===== config.mk =====
export PLATFORM = asap7
export DESIGN_NAME = keyed_dupe_seq_flat
export DESIGN_NICKNAME = d
export VERILOG_FILES = /design/src/rtl/keyed_dupe_pkg.sv /design/src/rtl/keyed_dupe_if.sv /design/src/rtl/keyed_route_cnt.sv /design/src/rtl/keyed_dupe_seq.sv /design/src/flat_wrapper.sv
export SDC_FILE = /design/constraint.sdc
export NUM_CORES = 1
export LEC_CHECK = 0
export BUFFER_PORTS_ARGS = -buffer_cell BUFx4_ASAP7_75t_R
export CORE_MARGIN = 1.2
export CORE_UTILIZATION = 38
export CORNER = TC
export DETAILED_ROUTE_END_ITERATION = 6
export PLACE_DENSITY = 0.71
export REMOVE_ABC_BUFFERS = 1
export SLEW_MARGIN = 20
export SYNTH_ARGS = -nofsm -noshare
export SYNTH_HDL_FRONTEND = slang
export SYNTH_SLANG_ARGS = --single-unit

===== constraint.sdc =====
# times in ps, capacitances in fF
create_clock -name clk -period 460 [get_ports clk]
set_clock_uncertainty 20 [all_clocks]
set_input_delay 69 -clock clk [delete_from_list [all_inputs] [get_ports clk]]
set_output_delay 69 -clock clk [all_outputs]
set_load 2 [all_outputs]

===== src/rtl/keyed_dupe_pkg.sv =====
// rtl/keyed_dupe_pkg.sv - shared state encodings and legality check for keyed_dupe_seq
package keyed_dupe_pkg;

  typedef enum logic [2:0] {
    ST_IDLE  = 3'd0,
    ST_LOAD  = 3'd1,
    ST_RUN   = 3'd2,
    ST_CHK   = 3'd3,
    ST_CHK_D = 3'd4,
    ST_DONE  = 3'd5
  } state_t;

  // Codes 6 and 7 are unused and must recover to IDLE.
  function automatic logic is_legal(input logic [2:0] s);
    return (s <= 3'd5);
  endfunction

endpackage


===== src/rtl/keyed_dupe_if.sv =====
// rtl/keyed_dupe_if.sv - control/status bundle for keyed_dupe_seq (tamper_o under KEYED_DUPE_TAMPER_FLAG_EN)
interface keyed_dupe_if #(
  parameter int KEY_W = 8
);
  logic             start;
  logic             step;
  logic             ack;
  logic [KEY_W-1:0] key;
  logic             busy_o;
  logic             load_o;
  logic             beat_o;
  logic             done_o;
  logic [2:0]       state_o;
`ifdef KEYED_DUPE_TAMPER_FLAG_EN
  logic             tamper_o;
`endif

  modport master (
    output start, step, ack, key,
`ifdef KEYED_DUPE_TAMPER_FLAG_EN
    input  tamper_o,
`endif
    input  busy_o, load_o, beat_o, done_o, state_o
  );

  modport slave (
    input  start, step, ack, key,
`ifdef KEYED_DUPE_TAMPER_FLAG_EN
    output tamper_o,
`endif
    output busy_o, load_o, beat_o, done_o, state_o
  );

endinterface


===== src/rtl/keyed_route_cnt.sv =====
// rtl/keyed_route_cnt.sv - key comparator plus saturating decoy-visit counter
module keyed_route_cnt #(
  parameter int               KEY_W   = 8,
  parameter logic [KEY_W-1:0] KEY_VAL = KEY_W'(8'hA5),
  parameter int               THRESH  = 5,
  parameter int               CNT_W   = 3
) (
  input  logic             clk,
  input  logic             rst,
  input  logic [KEY_W-1:0] i_key,
  input  logic             i_inc,
  output logic             o_key_ok,
  output logic             o_corrupt
);

  logic [CNT_W-1:0] r_cnt;

  assign o_key_ok  = (i_key == KEY_VAL);
  assign o_corrupt = (r_cnt >= CNT_W'(THRESH - 1));

  // Counts every acknowledged decoy exit; parks at THRESH once corruption starts.
  always_ff @(posedge clk or posedge rst) begin
    if (rst) begin
      r_cnt <= '0;
    end else if (i_inc && (r_cnt < CNT_W'(THRESH))) begin
      r_cnt <= r_cnt + 1'b1;
    end
  end

endmodule


===== src/rtl/keyed_dupe_seq.sv =====
// rtl/keyed_dupe_seq.sv - keyed duplicated-state run sequencer; optional tamper_o via KEYED_DUPE_TAMPER_FLAG_EN
module keyed_dupe_seq
  import keyed_dupe_pkg::*;
#(
  parameter int               KEY_W   = 8,
  parameter logic [KEY_W-1:0] KEY_VAL = KEY_W'(8'hA5),
  parameter int               LEN     = 4,
  parameter int               THRESH  = 5,
  parameter int               CNT_W   = 3
) (
  input  logic         clk,
  input  logic         rst,
  keyed_dupe_if.slave  bus
);

  localparam int LEN_W = (LEN > 1) ? $clog2(LEN) : 1;

  logic [2:0]       r_state;
  logic [LEN_W-1:0] r_beat_cnt;
  logic             w_legal;
  logic             w_key_ok;
  logic             w_corrupt;
  logic             w_decoy_inc;

  assign w_legal     = is_legal(r_state);
  assign w_decoy_inc = (r_state == ST_CHK_D) && bus.ack;

  keyed_route_cnt #(
    .KEY_W  (KEY_W),
    .KEY_VAL(KEY_VAL),
    .THRESH (THRESH),
    .CNT_W  (CNT_W)
  ) u_route (
    .clk      (clk),
    .rst      (rst),
    .i_key    (bus.key),
    .i_inc    (w_decoy_inc),
    .o_key_ok (w_key_ok),
    .o_corrupt(w_corrupt)
  );

  always_ff @(posedge clk or posedge rst) begin
    if (rst) begin
      r_state    <= ST_IDLE;
      r_beat_cnt <= '0;
    end else begin
      case (r_state)
        ST_IDLE: if (bus.start) r_state <= ST_LOAD;
        ST_LOAD: begin
          r_beat_cnt <= '0;
          r_state    <= ST_RUN;
        end
        ST_RUN: begin
          if (bus.step) begin
            if (r_beat_cnt == LEN_W'(LEN - 1)) begin
              r_beat_cnt <= '0;
              r_state    <= w_key_ok ? ST_CHK : ST_CHK_D;
            end else begin
              r_beat_cnt <= r_beat_cnt + 1'b1;
            end
          end
        end
        ST_CHK:   if (bus.ack) r_state <= ST_DONE;
        // The decoy looks genuine until its counter crosses the threshold.
        ST_CHK_D: if (bus.ack) r_state <= w_corrupt ? ST_LOAD : ST_DONE;
        ST_DONE:  r_state <= ST_IDLE;
        default:  r_state <= ST_IDLE;
      endcase
    end
  end

  assign bus.busy_o  = w_legal && (r_state != ST_IDLE);
  assign bus.load_o  = (r_state == ST_LOAD);
  assign bus.beat_o  = (r_state == ST_RUN) && bus.step;
  assign bus.done_o  = bus.ack && ((r_state == ST_CHK) ||
                                   ((r_state == ST_CHK_D) && !w_corrupt));
  assign bus.state_o = w_legal ? r_state : 3'd0;

`ifdef KEYED_DUPE_TAMPER_FLAG_EN
  logic r_tamper;

  always_ff @(posedge clk or posedge rst) begin
    if (rst) begin
      r_tamper <= 1'b0;
    end else if (w_decoy_inc && w_corrupt) begin
      r_tamper <= 1'b1;
    end
  end

  assign bus.tamper_o = r_tamper;
`endif

endmodule

===== src/flat_wrapper.sv =====
// flat-port wrapper written by rule: the top's interface ports become plain ports
module keyed_dupe_seq_flat import keyed_dupe_pkg::*;
#(
  parameter int               KEY_W   = 8,
  parameter logic [KEY_W-1:0] KEY_VAL = KEY_W'(8'hA5),
  parameter int               LEN     = 4,
  parameter int               THRESH  = 5,
  parameter int               CNT_W   = 3
)
  (clk, rst, bus_start, bus_step, bus_ack, bus_key, bus_busy_o, bus_load_o, bus_beat_o, bus_done_o, bus_state_o);
  keyed_dupe_if #(.KEY_W(KEY_W)) bus_i ();
  input  logic clk;
  input  logic rst;
  input wire logic [$bits(bus_i.start)-1:0] bus_start;
  input wire logic [$bits(bus_i.step)-1:0] bus_step;
  input wire logic [$bits(bus_i.ack)-1:0] bus_ack;
  input wire logic [$bits(bus_i.key)-1:0] bus_key;
  output wire logic [$bits(bus_i.busy_o)-1:0] bus_busy_o;
  output wire logic [$bits(bus_i.load_o)-1:0] bus_load_o;
  output wire logic [$bits(bus_i.beat_o)-1:0] bus_beat_o;
  output wire logic [$bits(bus_i.done_o)-1:0] bus_done_o;
  output wire logic [$bits(bus_i.state_o)-1:0] bus_state_o;
  assign bus_i.start = bus_start;
  assign bus_i.step = bus_step;
  assign bus_i.ack = bus_ack;
  assign bus_i.key = bus_key;
  assign bus_busy_o = bus_i.busy_o;
  assign bus_load_o = bus_i.load_o;
  assign bus_beat_o = bus_i.beat_o;
  assign bus_done_o = bus_i.done_o;
  assign bus_state_o = bus_i.state_o;
  keyed_dupe_seq #(.KEY_W(KEY_W), .KEY_VAL(KEY_VAL), .LEN(LEN), .THRESH(THRESH), .CNT_W(CNT_W)) u_core (.clk(clk), .rst(rst), .bus(bus_i));
endmodule

==> impl_metrics.toml, run 1 <==
[cts]
cts_tree = "done"
cts_setup_buffers = 0
ctsHoldBuffers = 0
clock_latency_ps = 37
cts_resized = 0
cts_buffers = 3
cts_root_buffer = "BUFx2"
path_clk_slew_ps = 15
ctsHtreeMaxLevel = 1
cts_sinks = 8
cts_buffer_depth = 2

[synth]
yosysWarnings = 1
ys_seq_area_frac = 0.367
synthCells = 66
synth_cell_types = 23
yosysTopAreaCell = "DFFASRHQNx1"
synth_top_cell_area_share = 0.367
synthesis.area_um2 = 8.25
synth_seq_cells = 8
ys_top_cells_by_area = "DFFASRHQNx1, AND3x1, AO21x1, AOI21x1, INVx1"
synth_area_per_cell_um2 = 0.125

[setup_path]
rrSetupSlack_ps = 180
worst-endpoint-required_ps = 371
worstRegToRegCells = 5
worst_setup_path_start_kind = "flop"
critical_path_class = "reg -> out"
cp_max_fo = 8
crit_arrival_ps = 246
reg2reg_from = "u_core.r_state[2]"
reg2reg_to = "u_core.u_route.r_cnt[1]"
worst_setup_path_end_kind = "output pin"

[cells_and_area]
nNetsFinal = 107
fin_util = 0.567
drive_gt1_frac = 0.370
fill_cells = 123
antenna_cells = 0
syn2layout_area_growth_pct = 36.2
multi_input_area_um2 = 4.18
regArea_um2 = 3.03

[global_routing]
grt_pass1_vias = 618
grt_pass1_wl_um = 278
grt_overflow_total = 0
track_usage = 0.0436
grt_max_degree = 11

[floorplan]
placementRows = 16
io_pins = 20
core-area_um2 = 19.8
die_h_um = 7.06
fp.dieArea_um2 = 49.8
die_width_um = 7.06
initial_core_util = 0.416

[timing]
worst_slew_margin_rel = 0.729
fin_tns_setup_ps = 0
worst_slew_pin_slew_ps = 86.6
setup_ws_ps = 125
rsz0062_at_grt = "false"
drv_slew = 0
finalHoldViolations = 0
fin_crit_sh = 0.729
fmax_mhz = 2980
fin_crit_ps = 335
finalSetupViolations = 0

[drt]
postRouteAntennaNets = 0
wl_um = 161
drtIter0Drc = 2
drt-vias-per-instance = 5.71
drc = 0
wl_per_cell_um = 1.30
vias = 708
dr.pass1.iters = 2

[pwr]
peakVddDrop_mv = 3.45
p_leak_uw = 0.00831
power.density_nw_per_um2 = 12500
finalPower_uw = 140

[placed_design]
port_buffers = 19
post-dp-hpwl_um = 135
gp_congestion = 0.463
dp_slack_ps = 168

[flow_run]
maxCapViolations = 0

[outcome]
outcome = "finished clean"

[hold_path]
min_path_type = "in -> async"
## cells in the mapped netlist (all sizes together)
cell type and number:
INV 12, AND3 8, DFFASRHQN 8, AO21 6, AND2 5, AOI21 4, NOR2 4, AND4 3
BUF 3, AO32 2, NAND2 2, OA21 2, OR3 2, AO22 1, OA211 1, OAI21 1
TIEHI 1, XNOR2 1
## power breakdown
group / total, uW / leakage [uW] / internal [uW] / switching, uW
clock network: 12.9 / 0.000205 / 6.64 / 6.29
registers: 49.4 / 0.00140 / 32.9 / 16.5
logic: 78.0 / 0.00671 / 43.0 / 35.0
## critical path, stage by stage, from the launching register on
cell and delay, ps:
DFFASRHQNx1 86, INVx2 27, AND3x1 39, AND2x2 29, BUFx4 26
## state kept, by name, summed over array words and instances, names as in the netlist
name,flops
u_core.r_state,3
u_core.r_beat_cnt,2
u_core.u_route.r_cnt,3
## layout by cell type (no fill, tap or decap), types with 2 or more instances in the layout
master       count
AO21x1           6
DFFASRHQNx1      8
TIEHIx1          8
AO32x1           2
INVx2            2
OR3x1            2
AND3x1           7
NOR2x1           4
BUFx2            3
AOI21x1          4
OA21x2           2
AND2x2           4
INVx1            9
AND4x1           3
BUFx4           19
NAND2x1          2
## through the flow
step           hold slack (ps)  instances  area, um2
2_1_floorplan             41.9         70       8.15
3_3_place_gp              43.3        121       11.0
3_5_place_dp              44.8        121       11.0
4_1_cts                   31.6        124       11.2
5_1_grt                   32.1        124       11.2
6_report                  31.6        124       11.2
## per-layer routing
| metal | GRT usage | vias to the layer above | wire length [um] |
|---|---|---|---|
| M1 | - | 264 | - |
| M5 | 0.0265 | 0 | 11 |
| M6 | 0 | 0 | 0 |
| M7 | 0 | - | 0 |
| M4 | 0.0208 | 15 | 15 |
| M2 | 0.0996 | 372 | 63 |
| M3 | 0.0702 | 57 | 70 |
## final cells by class
class,instances,area share
Multi-Input combinational cell,42,0.372
Sequential cell,8,0.270
Timing Repair Buffer,19,0.173
Tap cell,32,0.0830
Inverter,12,0.0519
Tie cell,8,0.0311
Clock buffer,3,0.0195
## cell families (layout without fill, tap and decap cells)
| group | Yosys count | in the layout | share of synthesized area |
|---|---|---|---|
| AO/OA/AOI/OAI | 17 | 17 | 0.217 |
| XOR/XNOR | 1 | 1 | 0.0212 |
| other | 1 | 8 | 0.00530 |
| AND/OR/NAND/NOR | 24 | 24 | 0.269 |
| buffers and inverters | 15 | 34 | 0.120 |
| flip-flops | 8 | 8 | 0.367 |
## how the worst max path moves through the flow
stage	start	cells after the start	endpoint	slack (ps)
detailed placement	u_core.r_state[1]	4	bus_beat_o	168
CTS	u_core.r_state[1]	4	bus_beat_o	126
finish	u_core.r_state[1]	4	bus_beat_o	125
global placement	u_core.r_state[1]	5	bus_done_o	171
global route	u_core.r_state[1]	4	bus_beat_o	114
floorplan	u_core.r_state[2]	5	u_core.u_route.r_cnt[1]	188
Power figures use the tool's default switching activity.
==> run 2, diff against run 1 <==
Clock period 460 ps to 340 ps, I/O delays scaled along.
==> run 2 against run 1 <==
Effect of this change:
- final cell count stayed put
- via count down 4.9%
- utilization did not move
- largest power group unchanged
==> impl_metrics.toml, run 2 (synthesized netlist as in run 1, its figures left out) <==
[cts]
cts_resized = 0
ctsHoldBuffers = 0
cts_buffer_depth = 2
cts_tree = "done"
clock_latency_ps = 37
cts_sinks = 8
cts_setup_buffers = 0
cts_buffers = 3
ctsHtreeMaxLevel = 1
path_clk_slew_ps = 15
cts_root_buffer = "BUFx2"

[pwr]
pwr-share-seq = 0.349
p_clk_frac = 0.095
p_leak_uw = 0.00831
power.density_nw_per_um2 = 16900
switchingPower_uw = 78.4
power_frac_comb = 0.556
peakVddDrop_mv = 6.02
p_int_uw = 112
swShare = 0.413

[placed_design]
post-dp-hpwl_um = 133
gp_congestion = 0.458
port_buffers = 19
postPlaceCellArea_um2 = 11.0

[setup_path]
critPathTopFamily = "flip-flops"
reg2reg_from = "u_core.r_state[2]"
worstRegToRegCells = 5
reg2reg_to = "u_core.u_route.r_cnt[1]"
crit_arrival_ps = 244
rrSetupSlack_ps = 59
cpMaxStageDelayCell = "DFFASRHQNx1"
worst-endpoint-required_ps = 269
startpoint = "u_core.r_state[1]"
worst_setup_path_start_kind = "flop"
worst_setup_path_end_kind = "output pin"
slowest_delay_ps = 85
cp_max_fo = 8
critPathBufInv = 2
critical_path_class = "reg -> out"
worstPathCellList = "INVx2, AND3x1, AND2x2, BUFx4"
crit_end = "bus_beat_o"
crit_cells = 4

[floorplan]
initial_core_util = 0.416
core-area_um2 = 19.8
placementRows = 16
io_pins = 20
die_h_um = 7.06
fp.dieArea_um2 = 49.8
die_width_um = 7.06

[global_routing]
grt_overflow_total = 0
grt_pass1_vias = 619
track_usage = 0.0427
grt_pass1_wl_um = 269
grt_max_degree = 11

[drt]
wl_m4_um = 15
postRouteAntennaNets = 0
drc = 0
drtIter0Drc = 15
dr.pass1.iters = 2
wl_per_cell_um = 1.29
drt-vias-per-instance = 5.43
vias = 673
wl_um = 160
wl_m3_um = 69
wl_m2_um = 63

[cells_and_area]
top_regs = "u_core.r_state x3, u_core.u_route.r_cnt x3, u_core.r_beat_cnt x2"
antenna_cells = 0
final_area_um2 = 11.2
drive_gt1_frac = 0.370
nNetsFinal = 107
mostFrequentLayoutCells = "BUFx4, INVx1, DFFASRHQNx1, TIEHIx1, AND3x1"
syn2layout_area_growth_pct = 36.2
final_common_cell = "BUFx4"

[timing]
worst_slew_margin_rel = 0.735
finalSetupViolations = 0
fin_crit_sh = 0.926
fin_crit_ps = 315
hold_ws_ps = 12.8
finalHoldViolations = 0
worst_slew_pin_slew_ps = 84.7
rsz0062_at_grt = "false"
fin_tns_setup_ps = 0
drv_slew = 0
fmax_mhz = 3180

[outcome]
outcome = "finished clean"

[hold_path]
min_path_type = "in -> async"

[flow_run]
maxCapViolations = 0
[run 2: worst min-delay path by stage]
stage	startpoint	end	depth (start not counted)
2_1_floorplan	rst	u_core.r_beat_cnt[0]	1
3_3_place_gp	u_core.u_route.r_cnt[0]	u_core.u_route.r_cnt[0]	1
3_5_place_dp	u_core.u_route.r_cnt[0]	u_core.u_route.r_cnt[0]	1
4_1_cts	rst	u_core.r_state[2]	2
5_1_grt	rst	u_core.u_route.r_cnt[2]	2
6_report	rst	u_core.r_state[2]	2
[run 2: worst reg2reg max path, delay by kind of cell, from the launching register on]
kind                      cells  stage delay, ps
and+or+nand+nor               3              97
DFF                           1              91
buffers and inverters         1              29
xor gates and xnor gates      1              25
[run 2: per-stage QoR]
step           setup slack (ps)  cells  power [uW]  utilization
2_1_floorplan              68.4     70         142            -
6_report                   25.1    124         190        0.567
3_3_place_gp               58.7    121         172        0.556
3_5_place_dp               57.5    121         172        0.556
5_1_grt                    12.7    124         199        0.567
4_1_cts                    24.1    124         191        0.567
[run 2: area by class of cell]
class / instances / area (um2)
fill: 126 / 8.59
multi-input combinational: 42 / 4.18
sequential: 8 / 3.03
timing repair buffer: 19 / 1.94
tap: 32 / 0.933
inverter: 12 / 0.583
tie: 8 / 0.350
clock buffer: 3 / 0.219
[run 2: routing by layer]
layer  global-route usage  share of wire
M7                      0              0
M6                      0              0
M5                 0.0248          0.069
M4                 0.0258          0.094
M3                 0.0683           0.43
M2                 0.0943           0.39
[run 2: power by group through the flow]
stage,clock [uW],combinational [uW],sequential (uW)
2_1_floorplan,0,77.9,63.8
3_3_place_gp,0,105,66.6
3_5_place_dp,0,106,66.7
4_1_cts,18.4,106,66.3
5_1_grt,19.8,112,67.9
6_report,18.1,106,66.3
==> run 3, diff against run 2 <==
--- a/config.mk
+++ b/config.mk
@@ -12,5 +12,4 @@
 export DETAILED_ROUTE_END_ITERATION = 6
 export PLACE_DENSITY = 0.71
-export REMOVE_ABC_BUFFERS = 1
 export SLEW_MARGIN = 20
 export SYNTH_ARGS = -nofsm -noshare
==> constraint.sdc (replaced) <==
# times in ps, capacitances in fF
create_clock -name clk -period 340 [get_ports clk]
set_clock_uncertainty 20 [all_clocks]
set_input_delay 85 -clock clk [delete_from_list [all_inputs] [get_ports clk]]
set_output_delay 85 -clock clk [all_outputs]
set_load 2 [all_outputs]
==> run 3 against run 2 <==
Effect of this change:
- via count decreased by 1.9%
- sequential power decreased by 13%
- critical path depth increased by 1
- critical path type unchanged
- critical endpoint is now bus_done_o
==> impl_metrics.toml, run 3 (synthesized netlist as in run 1, its figures left out) <==
[cells_and_area]
mostFrequentLayoutCells = "BUFx4, INVx1, DFFASRHQNx1, TIEHIx1, AND3x1"
fin_util = 0.589
antenna_cells = 0
top_regs = "u_core.r_state x3, u_core.u_route.r_cnt x3, u_core.r_beat_cnt x2"
final_common_cell = "BUFx4"
drive_gt1_frac = 0.402
nNetsFinal = 112
syn2layout_area_growth_pct = 41.5

[pwr]
p_clk_frac = 0.085
pwr-share-seq = 0.288
peakVddDrop_mv = 4.49
power_frac_comb = 0.627
power.density_nw_per_um2 = 17200
switchingPower_uw = 80.2
p_leak_uw = 0.00890
swShare = 0.399
p_int_uw = 121

[setup_path]
cp_max_fo = 5
worstRegToRegCells = 7
crit_arrival_ps = 224
worst_setup_path_start_kind = "flop"
critPathBufInv = 2
critPathTopFamily = "flip-flops"
slowest_delay_ps = 78
worst-endpoint-required_ps = 235
cpMaxStageDelayCell = "DFFASRHQNx1"
worst_setup_path_end_kind = "output pin"
crit_cells = 5
critical_path_class = "reg -> out"
worstPathCellList = "INVx3, AND3x1, AO21x1, AND2x2, BUFx4"

[global_routing]
grt_overflow_total = 0
grt_pass1_vias = 659
track_usage = 0.0427
grt_max_degree = 11
grt_pass1_wl_um = 277

[timing]
fmax_mhz = 3040
worst_slew_pin_slew_ps = 64.1
rsz0062_at_grt = "false"
fin_tns_setup_ps = 0
finalSetupViolations = 0
drv_slew = 0
worst_slew_margin_rel = 0.800
fin_crit_sh = 0.968
finalHoldViolations = 0
fin_crit_ps = 329

[flow_run]
maxCapViolations = 0

[drt]
wl_m2_um = 50
drtIter0Drc = 20
wl_um = 161
dr.pass1.iters = 3
wl_m4_um = 19
drc = 0
wl_m3_um = 83
vias = 660
drt-vias-per-instance = 5.12
wl_per_cell_um = 1.25
postRouteAntennaNets = 0

[floorplan]
die_h_um = 7.06
io_pins = 20
fp.dieArea_um2 = 49.8
initial_core_util = 0.416
placementRows = 16
die_width_um = 7.06
core-area_um2 = 19.8

[cts]
cts_root_buffer = "BUFx2"
ctsHtreeMaxLevel = 1
cts_resized = 0
clock_latency_ps = 36
path_clk_slew_ps = 14
cts_tree = "done"
cts_buffer_depth = 2
cts_buffers = 3
cts_sinks = 8

[outcome]
outcome = "finished clean"

[hold_path]
hold_depth = 1
min_path_type = "reg -> reg"

[placed_design]
port_buffers = 19
gp_congestion = 0.484
post-dp-hpwl_um = 138
==> run 3: cell types whose count changed in the layout (fill, tap and decap cells not counted) <==
cell   delta
BUFx3     +5
==> run 3: worst register-to-register path, stage by stage (launching register included) <==
cell and delay, ps:
DFFASRHQNx1 55, BUFx3 28, BUFx3 24, NAND2x1 13, OA21x2 22, AND3x1 35
NOR2x1 24, AO32x1 34
==> run 3: what timing repair did <==
action                                  in CTS  in global routing
setup buffers                                1                  3
endpoints found under the hold margin        0                  0
hold buffers                                 0                  0
endpoints found under the setup margin       1                  2
==> run 3: worst paths after layout <==
kind / to / start / slack (ps)
min: u_core.u_route.r_cnt[0] / u_core.u_route.r_cnt[0] / 45
min in group asynchronous: u_core.u_route.r_cnt[2] / rst / 47
max: bus_done_o / u_core.r_state[0] / 11
max reg2reg: u_core.r_state[2] / u_core.r_state[2] / 82
max in group asynchronous: u_core.u_route.r_cnt[0] / rst / 236
min reg2reg: u_core.u_route.r_cnt[0] / u_core.u_route.r_cnt[0] / 45
==> run 3: power by group through the flow <==
stage | Combinational (uW) | Sequential (uW) | Clock [uW]
detailed placement | 111 | 64.9 | 0
global route | 133 | 59.1 | 18.5
floorplan | 95.1 | 57.3 | 0
finish | 126 | 57.8 | 17.1
CTS | 115 | 62.5 | 17.5
global placement | 111 | 64.3 | 0
==> run 3: layout make-up <==
type,count,area (um2)
clock buffers,3,0.219
fillers,120,8.15
inverters,12,0.583
multi-input cells,42,4.18
flip-flops and latches,8,3.03
well taps,32,0.933
tie cells,8,0.350
repair buffers,24,2.38
==> run 3: through the flow <==
| step | hold WS (ps) | instances | cell area [um2] | setup WS [ps] | power, uW |
|---|---|---|---|---|---|
| after floorplan | 41.9 | 73 | 8.56 | 64.2 | 152 |
| after global placement | 43.7 | 122 | 11.1 | 42.0 | 175 |
| after detailed placement | 45.9 | 122 | 11.1 | 38.5 | 176 |
| after CTS | 45.4 | 126 | 11.4 | 4.03 | 195 |
| after global routing | 46.7 | 129 | 11.7 | 2.86 | 210 |
| final | 44.7 | 129 | 11.7 | 10.9 | 201 |
==> run 3: layer usage <==
layer / global-route usage / share of wire
M2: 0.0780 / 0.31
M3: 0.0868 / 0.52
M4: 0.0283 / 0.12
M5: 0.0162 / 0.050
M6: 0 / 0
M7: 0 / 0
